===== src/rtl/eth_tx_framer.sv =====
// eth_tx_framer: Ethernet TX framer with preamble/SFD, short-frame
// padding, optional CRC-32 FCS and inter-frame gap enforcement.
module eth_tx_framer #(
  parameter int PREAMB_LEN = 8,
  parameter int IFG_LEN    = 12,
  parameter int MIN_FRAME  = 60,
  parameter bit APPEND_FCS = 1'b1
) (
  input  logic       clock,
  input  logic       reset_n,
  input  logic [7:0] data,
  input  logic       tx_enable,
  output logic       active,
  output logic [7:0] phy_tx_data,
  output logic       phy_tx_valid,
  output logic       tx_error
);
  localparam int CW = (MIN_FRAME > 0) ? $clog2(MIN_FRAME + 1) : 1;
  localparam logic [CW-1:0] MIN_C = CW'(MIN_FRAME);

  typedef logic [PREAMB_LEN-1:0][7:0] sr_t;
  localparam sr_t PRE = {8'hD5, {(PREAMB_LEN-1){8'h55}}};

  typedef enum logic [2:0] {
    IDLE, PAYLOAD, DRAIN, PAD, FCS, GAP
  } state_t;

  state_t state_q, state_d, tail;
  sr_t sr_q;
  logic [PREAMB_LEN-1:0] tag_q;
  logic [31:0] crc_q, fcs;
  logic [CW-1:0] cnt_q, cnt_b;
  logic [7:0] tmr_q, tmr_d;
  logic [7:0] in_byte, out_d, crc_in;
  logic [1:0] fidx;
  logic shift, in_tag, cnt_inc, crc_en;
  logic val_d, err_d;
  logic short_f, last_pad, below_b;

  function automatic logic [31:0] crc8(
    input logic [31:0] c,
    input logic [7:0]  d
  );
    logic [31:0] r;
    r = c ^ {24'h0, d};
    for (int i = 0; i < 8; i++)
      r = r[0] ? ((r >> 1) ^ 32'hEDB88320) : (r >> 1);
    return r;
  endfunction

  assign cnt_b = (state_q == IDLE) ? '0 : cnt_q;

  if (MIN_FRAME > 0) begin : g_pad
    assign short_f  = cnt_q < MIN_C;
    assign last_pad = cnt_q == (MIN_C - 1'b1);
    assign below_b  = cnt_b < MIN_C;
  end else begin : g_nopad
    assign short_f  = 1'b0;
    assign last_pad = 1'b0;
    assign below_b  = 1'b0;
  end

  assign fcs    = ~crc_q;
  assign fidx   = 2'd3 - tmr_q[1:0];
  assign active = tx_enable | (state_q != IDLE);
  assign err_d  = tx_enable & (state_q != IDLE)
                & (state_q != PAYLOAD);

  always_comb begin
    state_d = state_q;
    shift   = 1'b0;
    in_byte = 8'h00;
    in_tag  = 1'b0;
    cnt_inc = 1'b0;
    val_d   = 1'b0;
    out_d   = 8'h00;
    crc_en  = 1'b0;
    crc_in  = 8'h00;
    tail    = short_f ? PAD : (APPEND_FCS ? FCS : GAP);
    unique case (state_q)
      IDLE: begin
        if (tx_enable) begin
          state_d = PAYLOAD;
          shift   = 1'b1;
          in_byte = data;
          in_tag  = 1'b1;
          cnt_inc = 1'b1;
        end
      end
      PAYLOAD: begin
        shift = 1'b1;
        if (tx_enable) begin
          in_byte = data;
          in_tag  = 1'b1;
          cnt_inc = 1'b1;
        end else begin
          state_d = DRAIN;
        end
      end
      DRAIN: begin
        shift = 1'b1;
        if (tmr_q == 8'd0) state_d = tail;
      end
      PAD: begin
        val_d   = 1'b1;
        crc_en  = 1'b1;
        cnt_inc = 1'b1;
        if (last_pad) state_d = APPEND_FCS ? FCS : GAP;
      end
      FCS: begin
        val_d = 1'b1;
        out_d = fcs[8*fidx +: 8];
        if (tmr_q == 8'd0) state_d = GAP;
      end
      GAP: begin
        if (tmr_q == 8'd0) state_d = IDLE;
      end
      default: state_d = IDLE;
    endcase
    // untagged (preamble/drain) bytes still go out but skip the CRC
    if (shift) begin
      val_d  = 1'b1;
      out_d  = sr_q[0];
      crc_en = tag_q[0];
      crc_in = sr_q[0];
    end
  end

  always_comb begin
    tmr_d = (tmr_q != 8'd0) ? tmr_q - 8'd1 : 8'd0;
    if (state_d != state_q) begin
      unique case (state_d)
        DRAIN:   tmr_d = 8'(PREAMB_LEN - 2);
        FCS:     tmr_d = 8'd3;
        GAP:     tmr_d = 8'(IFG_LEN - 1);
        default: tmr_d = 8'd0;
      endcase
    end
  end

  always_ff @(posedge clock or negedge reset_n) begin
    if (!reset_n) state_q <= IDLE;
    else          state_q <= state_d;
  end

  always_ff @(posedge clock or negedge reset_n) begin
    if (!reset_n) begin
      sr_q         <= PRE;
      tag_q        <= '0;
      crc_q        <= '1;
      cnt_q        <= '0;
      tmr_q        <= '0;
      phy_tx_data  <= 8'h00;
      phy_tx_valid <= 1'b0;
      tx_error     <= 1'b0;
    end else begin
      tmr_q        <= tmr_d;
      phy_tx_data  <= out_d;
      phy_tx_valid <= val_d;
      tx_error     <= err_d;
      if (shift) begin
        sr_q  <= {in_byte, sr_q[PREAMB_LEN-1:1]};
        tag_q <= {in_tag, tag_q[PREAMB_LEN-1:1]};
      end else begin
        sr_q  <= PRE;
        tag_q <= '0;
      end
      if (state_q == IDLE) crc_q <= '1;
      else if (crc_en)     crc_q <= crc8(crc_q, crc_in);
      cnt_q <= (cnt_inc && below_b) ? cnt_b + 1'b1 : cnt_b;
    end
  end
endmodule


===== config.mk =====
export PLATFORM = ihp-sg13g2
export DESIGN_NAME = eth_tx_framer
export DESIGN_NICKNAME = d
export VERILOG_FILES = /design/src/rtl/eth_tx_framer.sv
export SDC_FILE = /design/constraint.sdc
export NUM_CORES = 1
export LEC_CHECK = 0
export BUFFER_PORTS_ARGS = -buffer_cell sg13g2_buf_2
export CORE_MARGIN = 25
export CORE_UTILIZATION = 60
export CTS_CLUSTER_SIZE = 7
export DETAILED_ROUTE_END_ITERATION = 10
export GPL_TIMING_DRIVEN = 0
export HOLD_SLACK_MARGIN = 0.15
export PLACE_DENSITY = 0.77
export SKIP_CTS_REPAIR_TIMING = 1
export SLEW_MARGIN = 20
export SYNTH_ARGS = -nofsm -noshare
export SYNTH_HDL_FRONTEND = slang
export SYNTH_SLANG_ARGS = --single-unit

===== constraint.sdc =====
create_clock -name clock -period 2.2 [get_ports clock]
set_clock_uncertainty 0.1 [all_clocks]
set_input_delay 0.11 -clock clock [delete_from_list [all_inputs] [get_ports clock]]
set_output_delay 0.11 -clock clock [all_outputs]
set_load 0.02 [all_outputs]

==> metrics.md, run 1 <==
| Metric | Value |
|---|---|
| Outcome | `complete, but fails checks` |
| Failing checks | `fanout limit` |
| Leading post-synthesis cells by cell area | `dfrbpq_1 59%, xnor2_1 8.1%, and2_1 5.7%` |
| Critical path class | `flip-flop to flip-flop` |
| Hold path cells | `1` |
| Register area share after synthesis | `59.48%` |
| Count of state elements after synthesis | `131` |
| Clk buf depth | `3` |
| Post-synth net total | `549` |
| Post-Synthesis Cells | `538` |
| Drt first pass iters | `4` |
| Crit Reg-Reg Endpoint | `crc_q[27]` |
| Slew Limit Fails | `0` |
| GRT overflow | `0` |
| Core box area | `17,650 µm²` |
| Synth Flop Type | `dfrbpq_1` |
| Avg Inst Size Synth | `20.06 µm²` |
| Final setup fails | `0` |
| Mapped Area | `10,790 µm²` |
| First-pass GRT wire length | `28,940 µm` |
| Endpoint, Worst Hold | `sr_q[55]` |
| Boundary pin count | `22` |
| Final antenna-violating net count | `0` |
| Area Overhead vs Synth | `15.91%` |
| TritonCTS clock tree | `done` |
| CP Data Arrival Time | `2.23 ns` |
| Fin crit share | `93.02%` |
| Clock Latency Late Sink | `0.43 ns` |
| Post-DR wirelength/cell | `27.22 µm` |
| Synth area leader | `dfrbpq_1` |
| Max-Cap Viols | `0` |
| Tap cells | `0` |
| Startpoint types | `flip-flop` |
| Crit end category | `flip-flop` |
| CTS Sinks | `131` |
| Gr usage total | `7.509%` |
| Most frequent cell after synthesis | `dfrbpq_1` |
| Worst-path maximum fanout | `7` |
| H-tree depth | `5` |
| Reg-to-reg setup timing slack | `0.15 ns` |
| Clk slew on worst S/H paths | `0.04 ns` |
| RSZ-0062 raised after global routing | `false` |
| R2r worst-path depth | `9` |
| Hold path start | `sr_q[63]` |
| Slew @ Worst Pin | `0.4332 ns` |
| Row Count | `35` |
| Initial DRC Count | `358` |
| Netlist cell types | `30` |
| Critical Path RT | `2.38 ns` |
| Vias in the first global route | `4,268` |
| Height of the die | `184.1 µm` |
| Number of port buffers | `21` |
| Post-route DRC | `0` |
| Die width | `184.1 µm` |
| Num CTS Buffers | `49` |
| Final WL | `18,430 µm` |
| Root Buffer | `buf_4` |
| Hold violation count in the final report | `0` |
| Ant diodes | `0` |
| Post-synth top cells | `131 x dfrbpq_1, 68 x and2_1, 60 x xnor2_1` |
| GP Congestion | `0.4745` |
| Share of layout cells above drive strength 1 | `11.96%` |
| Vias/cell | `6.250` |
| Crit path time final | `2.046 ns` |
| Relative slew slack | `82.72%` |
| WHS | `0.1431 ns` |
| Worst Hold Class | `flip-flop to flip-flop` |
| Total of warnings raised by yosys | `1` |
| Number of nets in the layout | `687` |
| Post-DP HPWL | `12,960 µm` |
| Initial antenna violation count | `0` |
| Routed vias | `4,231` |
| Initial Util | `61.12%` |
| Fmax | `0.4886 GHz` |
| Setup TNS | `0 ns` |
| Die Area | `33,890 µm²` |
| Pin count of the biggest net entering global routing | `17` |
| Share of the synthesized area in the top cell type | `59.48%` |
| Max-fanout violation count | `1` |
| RR Startpoint | `state_q[1]` |
==> kinds of logic after synthesis <==
| family | Yosys count | synth area share, % |
|---|---|---|
| mux | 11 | 3.330 |
| compound gates | 70 | 6.633 |
| flops | 131 | 59.48 |
| xor+xnor | 97 | 13.05 |
| buf+inv | 69 | 4.625 |
| simple gates | 160 | 12.88 |
==> state kept, by name, indices dropped and copies added, names as in the netlist <==
name          flops
sr_q             64
cnt_q             6
state_q           3
phy_tx_valid      1
tmr_q             8
tag_q             8
crc_q            32
phy_tx_data       8
tx_error          1
==> area by class of cell <==
| cell class | count | area, µm² |
|---|---|---|
| sequential | 131 | 6418 |
| fill | 745 | 5147 |
| multi-input combinational | 338 | 3874 |
| clock buffer | 49 | 856.4 |
| timing repair buffer | 87 | 843.7 |
| buffer | 36 | 319.3 |
| inverter | 33 | 179.6 |
| clock inverter | 3 | 16.33 |
==> critical path, stage by stage, from the launching register on <==
cell	delay, ns
dfrbpq_1	0.19
buf_8	0.08
or3_1	0.15
buf_4	0.09
nand3_1	0.05
xor2_1	0.37
xnor2_1	0.32
xor2_1	0.30
xor2_1	0.13
o21ai_1	0.13
==> placed cells by master, fill, tap and decap left out, drive strengths merged, types with 6 or more instances in the layout <==
cell | Yosys | routed
nor2 | 20 | 20
dfrbpq | 131 | 131
xor2 | 37 | 37
nand3 | 10 | 10
o21ai | 24 | 24
nand2 | 34 | 34
a21oi | 12 | 12
dlygate4sd3 | 0 | 19
inv | 33 | 36
xnor2 | 60 | 60
a22oi | 27 | 27
buf | 36 | 153
mux4 | 8 | 8
nor3 | 15 | 15
and2 | 68 | 68
a21o | 6 | 6
==> per-layer routing <==
metal | share of wire, % | GRT usage, % | up-vias | wire (µm)
Metal2 | 53 | 19.94 | 1935 | 9763
Metal1 | - | - | 2150 | -
Metal3 | 41 | 10.74 | 144 | 7474
Metal5 | 0.043 | 0 | - | 8
Metal4 | 6.4 | 0.4785 | 2 | 1181
==> through the flow <==
step / instances / instance area (µm²) / util, % / worst slack [ns]
6_report: 677 / 12510 / 70.84 / 0.1535
3_5_place_dp: 605 / 11310 / 64.09 / 0.1623
5_1_grt: 677 / 12510 / 70.84 / 0.0008749
4_1_cts: 657 / 12190 / 69.03 / 0.1360
2_1_floorplan: 538 / 10790 / - / 0.5350
3_3_place_gp: 559 / 10980 / 62.20 / 0.2177
==> how the worst max path moves through the flow <==
stage,start,to,depth (start not counted)
floorplan,state_q[1],crc_q[27],9
global placement,reset_n,phy_tx_data[5],1
detailed placement,state_q[1],crc_q[19],10
CTS,state_q[1],crc_q[19],10
global route,state_q[0],crc_q[27],8
finish,state_q[1],crc_q[27],9
Power of run 1 is not shown: default switching activity piles up to over one toggle a cycle in this logic, so the estimate is an artifact.
==> inputs of run 2 (changes only) <==
--- a/config.mk
+++ b/config.mk
@@ -6,13 +6,15 @@
 export NUM_CORES = 1
 export LEC_CHECK = 0
 export BUFFER_PORTS_ARGS = -buffer_cell sg13g2_buf_2
+export CELL_PAD_IN_SITES_DETAIL_PLACEMENT = 0
+export CELL_PAD_IN_SITES_GLOBAL_PLACEMENT = 1
 export CORE_MARGIN = 25
-export CORE_UTILIZATION = 60
+export CORE_UTILIZATION = 51
 export CTS_CLUSTER_SIZE = 7
 export DETAILED_ROUTE_END_ITERATION = 10
 export GPL_TIMING_DRIVEN = 0
 export HOLD_SLACK_MARGIN = 0.15
-export PLACE_DENSITY = 0.77
+export PLACE_DENSITY = 0.78
 export SKIP_CTS_REPAIR_TIMING = 1
 export SLEW_MARGIN = 20
 export SYNTH_ARGS = -nofsm -noshare
==> run 2 against run 1 <==
Net effect:
- the flow still finishes with violations (fanout limit)
- via count down 2.6%
- sequential share of layout area down 2.3 points
- maximum frequency down 1.1%
- highest routed layer unchanged
==> metrics.md, run 2 (synthesis results as in run 1) <==
| Metric | Value |
|---|---|
| Outcome | `complete, but fails checks (unchanged)` |
| Failing checks | `fanout limit (unchanged)` |
| Worst-path maximum fanout | `8 (was 7)` |
| R2r worst-path depth | `12 (was 9)` |
| Gr usage total | `6.576% (was 7.509%)` |
| Boundary pin count | `22 (unchanged)` |
| Reg-to-reg setup timing slack | `0.13 ns (was 0.15 ns)` |
| Dpl cell area | `11,290 µm² (was 11,310 µm²)` |
| Largest registers | `sr_q (64), crc_q (32) (unchanged)` |
| Number of port buffers | `21 (unchanged)` |
| Fillers | `1,011 (was 745)` |
| Root Buffer | `buf_8 (was buf_4)` |
| Max FFs per register | `64 (unchanged)` |
| Fmax | `0.4833 GHz (was 0.4886 GHz)` |
| Post-Layout Inst Area | `13,080 µm² (was 12,510 µm²)` |
| Final WL | `18,480 µm (was 18,430 µm)` |
| Initial Util | `51.82% (was 61.12%)` |
| Area Overhead vs Synth | `21.24% (was 15.91%)` |
| Crit end category | `flip-flop (unchanged)` |
| Vias/cell | `6.131 (was 6.250)` |
| Drt first pass iters | `4 (unchanged)` |
| Share of layout cells above drive strength 1 | `12.05% (was 11.96%)` |
| Crit path time final | `2.069 ns (was 2.046 ns)` |
| CP Data Arrival Time | `2.22 ns (was 2.23 ns)` |
| H-tree depth | `5 (unchanged)` |
| Final Worst Setup Slack | `0.1310 ns (was 0.1535 ns)` |
| Routed vias | `4,120 (was 4,231)` |
| Slew @ Worst Pin | `0.4419 ns (was 0.4332 ns)` |
| Clk buf depth | `3 (unchanged)` |
| Slew Limit Fails | `0 (unchanged)` |
| Critical Path End | `crc_q[4] (was crc_q[27])` |
| Metal3 Routed Length | `7667 µm (was 7474 µm)` |
| Number of nets in the layout | `682 (was 687)` |
| Worst Hold Class | `flip-flop to flip-flop (unchanged)` |
| Wire length on Metal2 | `10,090 µm (was 9763 µm)` |
| Clock Latency Late Sink | `0.37 ns (was 0.43 ns)` |
| CTS Sinks | `131 (unchanged)` |
| Critical path class | `flip-flop to flip-flop (unchanged)` |
| Startpoint types | `flip-flop (unchanged)` |
| Biggest register | `sr_q (unchanged)` |
| Post-route DRC | `0 (unchanged)` |
| Post-DR wirelength/cell | `27.50 µm (was 27.22 µm)` |
| Pin count of the biggest net entering global routing | `17 (unchanged)` |
| Ant diodes | `0 (unchanged)` |
| GRT overflow | `0 (unchanged)` |
| Critical Path RT | `2.35 ns (was 2.38 ns)` |
| Row Count | `38 (was 35)` |
| Initial antenna violation count | `0 (unchanged)` |
| Metal4 routed WL | `690 µm (was 1181 µm)` |
| Vias in the first global route | `4,289 (was 4,268)` |
| Max-fanout violation count | `1 (unchanged)` |
| Initial DRC Count | `313 (was 358)` |
| Commonest non-fill, non-tap cell in the layout | `dfrbpq_1 (unchanged)` |
| Core box area | `20,820 µm² (was 17,650 µm²)` |
| Clk slew on worst S/H paths | `0.03 ns (was 0.04 ns)` |
| First-pass GRT wire length | `28,980 µm (was 28,940 µm)` |
| Crit path from | `state_q[1] (unchanged)` |
| Hold violation count in the final report | `0 (unchanged)` |
| RR Startpoint | `state_q[1] (unchanged)` |
| Final setup fails | `0 (unchanged)` |
| Num CTS Buffers | `49 (unchanged)` |
| Relative slew slack | `82.38% (was 82.72%)` |
| Max-Cap Viols | `0 (unchanged)` |
| Crit Reg-Reg Endpoint | `crc_q[4] (was crc_q[27])` |
| Post-DP HPWL | `12,970 µm (was 12,960 µm)` |
| Height of the die | `195.5 µm (was 184.1 µm)` |
| Most frequent cells in the layout | `131 x dfrbpq_1, 74 x buf_1, 68 x and2_1 (was 131 x dfrbpq_1, 75 x buf_1, 68 x and2_1)` |
| TritonCTS clock tree | `done (unchanged)` |
| Tap cells | `0 (unchanged)` |
| Final antenna-violating net count | `0 (unchanged)` |
| Die width | `195.5 µm (was 184.1 µm)` |
| Dpl ws | `0.06256 ns (was 0.1623 ns)` |
| Fin crit share | `94.04% (was 93.02%)` |
| GP Congestion | `0.4635 (was 0.4745)` |
| Die Area | `38,200 µm² (was 33,890 µm²)` |
run 2: cell types whose count changed in the layout (fill, tap and decap cells not counted), sizes merged:
cell         change
buf              -1
dlygate4sd3      -4
run 2: final cells by class:
class | instances | area, µm² | share of cell area, %
timing repair buffer | 82 | 771.1 | 5.895
sequential | 131 | 6418 | 49.06
buffer | 36 | 319.3 | 2.441
multi-input combinational | 338 | 3874 | 29.61
clock inverter | 3 | 16.33 | 0.1248
clock buffer | 49 | 1504 | 11.50
inverter | 33 | 179.6 | 1.373
run 2: worst min path at each step:
stage,start,to,cells past startpoint
2_1_floorplan,data[0],sr_q[56],1
4_1_cts,data[7],sr_q[63],2
3_3_place_gp,sr_q[63],sr_q[55],1
6_report,sr_q[63],sr_q[55],1
3_5_place_dp,sr_q[63],sr_q[55],1
5_1_grt,data[5],sr_q[61],3
run 2: stage by stage:
| step | std cells | TNS, ns | util (%) | hold WS [ns] |
|---|---|---|---|---|
| floorplan | 538 | 0 | - | 0.08491 |
| global placement | 559 | 0 | 52.74 | 0.1306 |
| detailed placement | 602 | 0 | 54.23 | 0.1329 |
| CTS | 654 | 0 | 61.54 | -0.2394 |
| global route | 672 | -0.001968 | 62.83 | 0.1553 |
| finish | 672 | 0 | 62.83 | 0.1374 |
run 2: worst max-delay path, cell delays in order (launching register included):
cell	delay, ns
dfrbpq_1	0.18
buf_8	0.08
nor3_1	0.22
buf_2	0.15
buf_1	0.16
nor3_1	0.09
xnor2_1	0.35
xnor2_1	0.17
buf_2	0.13
buf_1	0.09
xnor2_1	0.10
a22oi_1	0.08
inv_1	0.05
run 2: routing by layer:
metal / up-vias / GRT usage [%] / part of all wire [%]
Metal4: 2 / 0.03432 / 3.7
Metal5: - / 0 / 0.18
Metal3: 108 / 9.931 / 41
Metal1: 2139 / - / -
Metal2: 1871 / 17.14 / 55
Power of run 2 is left out for the same reason.
==> inputs of run 3 (changes only) <==
--- a/config.mk
+++ b/config.mk
@@ -5,11 +5,12 @@
 export SDC_FILE = /design/constraint.sdc
 export NUM_CORES = 1
 export LEC_CHECK = 0
+export ABC_AREA = 1
 export BUFFER_PORTS_ARGS = -buffer_cell sg13g2_buf_2
 export CELL_PAD_IN_SITES_DETAIL_PLACEMENT = 0
 export CELL_PAD_IN_SITES_GLOBAL_PLACEMENT = 1
 export CORE_MARGIN = 25
-export CORE_UTILIZATION = 51
+export CORE_UTILIZATION = 50
 export CTS_CLUSTER_SIZE = 7
 export DETAILED_ROUTE_END_ITERATION = 10
 export GPL_TIMING_DRIVEN = 0
==> run 3 against run 2 <==
Net effect:
- the flow still finishes with violations (fanout limit)
- final area increased by 2.6%
- cell count increased by 17%
- maximum frequency decreased by 2.4%
- register-to-register slack got worse by 0.05 ns
- critical path depth increased by 4
- critical endpoint is now crc_q[3]
==> metrics.md, run 3 <==
| Metric | Value |
|---|---|
| Max-fanout violation count | `1 (unchanged)` |
| Critical Path End | `crc_q[3] (was crc_q[4])` |
| Post-synth net total | `630 (was 549)` |
| Vias/cell | `5.882 (was 6.131)` |
| Tap cells | `0 (unchanged)` |
| Metal3 usage | `10.80% (was 9.931%)` |
| Final antenna-violating net count | `0 (unchanged)` |
| Worst Hold Class | `flip-flop to flip-flop (unchanged)` |
| Relative slew slack | `86.22% (was 82.38%)` |
| Synth area leader | `dfrbpq_1 (unchanged)` |
| GP Congestion | `0.4765 (was 0.4635)` |
| Number of nets in the layout | `797 (was 682)` |
| Synth Flop Type | `dfrbpq_1 (unchanged)` |
| CP max stage delay | `0.23 ns (was 0.35 ns)` |
| Routed vias | `4,629 (was 4,120)` |
| Cell mode on critical path | `buf_2 (was xnor2_1)` |
| Crit end category | `flip-flop (unchanged)` |
| First-pass GRT wire length | `31,100 µm (was 28,980 µm)` |
| Core box area | `21,030 µm² (was 20,820 µm²)` |
| Max FFs per register | `64 (unchanged)` |
| Wire length on Metal2 | `11,250 µm (was 10,090 µm)` |
| Initial antenna violation count | `0 (unchanged)` |
| Initial Util | `51.29% (was 51.82%)` |
| Fillers | `1,008 (was 1,011)` |
| Num CTS Buffers | `49 (unchanged)` |
| Metal2 global-route usage | `18.14% (was 17.14%)` |
| GRT overflow | `0 (unchanged)` |
| Most frequent cell after synthesis | `dfrbpq_1 (unchanged)` |
| Vias in the first global route | `4,525 (was 4,289)` |
| Hold path cells | `1 (unchanged)` |
| CTS Sinks | `131 (unchanged)` |
| Commonest non-fill, non-tap cell in the layout | `dfrbpq_1 (unchanged)` |
| Height of the die | `196.9 µm (was 195.5 µm)` |
| Clock Latency Late Sink | `0.37 ns (about the same)` |
| Count of state elements after synthesis | `131 (unchanged)` |
| Pin count of the biggest net entering global routing | `17 (unchanged)` |
| Critical path class | `flip-flop to flip-flop (unchanged)` |
| Post-route DRC | `0 (unchanged)` |
| Failing checks | `fanout limit (unchanged)` |
| Leading post-synthesis cells by cell area | `dfrbpq_1 59%, nand2_1 7.0%, xnor2_1 6.6% (was dfrbpq_1 59%, xnor2_1 8.1%, and2_1 5.7%)` |
| Avg Inst Size Synth | `17.43 µm² (was 20.06 µm²)` |
| Fin crit share | `96.33% (was 94.04%)` |
| Netlist cell types | `24 (was 30)` |
| Mapped Area | `10,790 µm² (about the same)` |
| Worst-path maximum fanout | `8 (unchanged)` |
| Largest registers | `sr_q (64), crc_q (32) (unchanged)` |
| Metal4 routed WL | `787 µm (was 690 µm)` |
| Total of warnings raised by yosys | `1 (unchanged)` |
| Gr usage total | `7.079% (was 6.576%)` |
| Row Count | `38 (unchanged)` |
| Critical Path RT | `2.31 ns (was 2.35 ns)` |
| Post-Layout Inst Area | `13,420 µm² (was 13,080 µm²)` |
| Metal3 Routed Length | `8470 µm (was 7667 µm)` |
| Post-synth top cells | `131 x dfrbpq_1, 104 x nand2_1, 66 x nor2b_1 (was 131 x dfrbpq_1, 68 x and2_1, 60 x xnor2_1)` |
| Share of the synthesized area in the top cell type | `59.50% (was 59.48%)` |
| Hold violation count in the final report | `0 (unchanged)` |
| R2r worst-path depth | `16 (was 12)` |
| CP Data Arrival Time | `2.23 ns (was 2.22 ns)` |
| Final setup fails | `0 (unchanged)` |
| Critical-path cell list | `inv_8 -> nand3_1 -> nand2_2 -> buf_8 -> buf_2 -> nand2_1 -> nand2_1 -> buf_2 -> buf_4 -> inv_2 -> nor2_2 -> buf_2 -> buf_4 -> o21ai_1 -> a21o_1 -> o21ai_1 (was buf_8 -> nor3_1 -> buf_2 -> buf_1 -> nor3_1 -> xnor2_1 -> xnor2_1 -> buf_2 -> buf_1 -> xnor2_1 -> a22oi_1 -> inv_1)` |
| Register area share after synthesis | `59.50% (was 59.48%)` |
| Simple-gate share of the synthesized area | `20.81% (was 12.88%)` |
| Initial DRC Count | `239 (was 313)` |
| Slowest CP cell | `dfrbpq_2 (was xnor2_1)` |
| Dpl cell area | `11,300 µm² (was 11,290 µm²)` |
| Outcome | `complete, but fails checks (unchanged)` |
| Drt first pass iters | `4 (unchanged)` |
| Post-DP HPWL | `14,200 µm (was 12,970 µm)` |
| XOR/XNOR share of the synthesized area | `7.401% (was 13.05%)` |
| Clk slew on worst S/H paths | `0.03 ns (about the same)` |
| Setup TNS | `0 ns (unchanged)` |
| Die Area | `38,760 µm² (was 38,200 µm²)` |
| Die width | `196.9 µm (was 195.5 µm)` |
| TritonCTS clock tree | `done (unchanged)` |
| Reg-to-reg setup timing slack | `0.08 ns (was 0.13 ns)` |
| Biggest register | `sr_q (unchanged)` |
| Slew Limit Fails | `0 (unchanged)` |
| CP Depth | `16 (was 12)` |
| CP Buf/Inv Count | `8 (was 6)` |
| Root Buffer | `buf_8 (unchanged)` |
| Crit path from | `state_q[0] (was state_q[1])` |
| Post-Synthesis Cells | `619 (was 538)` |
| Clk buf depth | `3 (unchanged)` |
| Slew @ Worst Pin | `0.3454 ns (was 0.4419 ns)` |
| Crit path time final | `2.119 ns (was 2.069 ns)` |
| Crit Reg-Reg Endpoint | `crc_q[3] (was crc_q[4])` |
| Number of port buffers | `21 (unchanged)` |
| Most frequent cells in the layout | `130 x dfrbpq_1, 104 x nand2_1, 77 x buf_1 (was 131 x dfrbpq_1, 74 x buf_1, 68 x and2_1)` |
| Grt Metal4 use | `0.2050% (was 0.03432%)` |
| Mux share of post-synthesis cell area | `0% (was 3.330%)` |
| Area Overhead vs Synth | `24.44% (was 21.24%)` |
| Startpoint types | `flip-flop (unchanged)` |
| Share of layout cells above drive strength 1 | `13.47% (was 12.05%)` |
| Ant diodes | `0 (unchanged)` |
| H-tree depth | `5 (unchanged)` |
| Max-Cap Viols | `0 (unchanged)` |
| Post-DR wirelength/cell | `26.06 µm (was 27.50 µm)` |
| Post-synthesis compound-gate area fraction | `7.502% (was 6.633%)` |
| Main combinational cell family by area after synthesis | `simple AND/OR/NAND/NOR gates (was XOR/XNOR gates)` |
| CP top delay family | `buffers and inverters (unchanged)` |
| Fmax | `0.4718 GHz (was 0.4833 GHz)` |
| RR Startpoint | `state_q[0] (was state_q[1])` |
| GRT busiest layer | `Metal2 (unchanged)` |
| Final WL | `20,510 µm (was 18,480 µm)` |
| Boundary pin count | `22 (unchanged)` |
[run 3: changes by cell type after synthesis, moves of 14 or more]
cell / previous run / this run
and2_1: 68 / 1
a22oi_1: 27 / 1
o21ai_1: 24 / 52
buf_1: 29 / 15
nand2b_1: 3 / 20
nand3_1: 10 / 42
a21oi_1: 11 / 29
xor2_1: 37 / 6
inv_1: 33 / 57
nor2b_1: 2 / 66
nand2_1: 34 / 104
[run 3: area by class of cell]
cell class,instances,area (µm²),share of cell area [%]
multi-input combinational,409,3856,28.72
timing repair buffer,116,1107,8.245
clock inverter,3,16.33,0.1217
buffer,21,190.5,1.419
inverter,58,330.2,2.460
sequential,131,6419,47.82
clock buffer,49,1504,11.21
[run 3: worst min-delay path by stage]
stage,start,endpoint,slack [ns]
after global routing,sr_q[38],sr_q[30],0.15
after global placement,sr_q[63],sr_q[55],0.13
after floorplan,data[0],sr_q[56],0.08
final,sr_q[11],sr_q[3],0.15
after CTS,data[6],sr_q[62],-0.24
after detailed placement,sr_q[63],sr_q[55],0.13
[run 3: cell families (layout without fill, tap and decap cells)]
kind of cell,Yosys count,after routing
buffers and inverters,79,247
and+or+nand+nor,267,267
DFF,131,131
AOI/OAI and AO/OA,87,87
xor gates and xnor gates,55,55
[run 3: stage by stage]
step	hold WS (ns)	utilization (%)	cells	setup WS, ns
2_1_floorplan	0.08491	-	619	0.4440
3_3_place_gp	0.1293	52.20	640	-0.1122
3_5_place_dp	0.1318	53.72	684	-0.5214
4_1_cts	-0.2369	60.95	736	-0.5753
5_1_grt	0.1527	63.83	787	-0.06219
6_report	0.1487	63.83	787	0.08064
[run 3: per-layer routing]
metal   vias up  share of wire, %
Metal1     2420                 -
Metal2     2083                55
Metal3      126                41
Metal4        0               3.8
Metal5        -                 0
Power of run 3 is left out for the same reason.
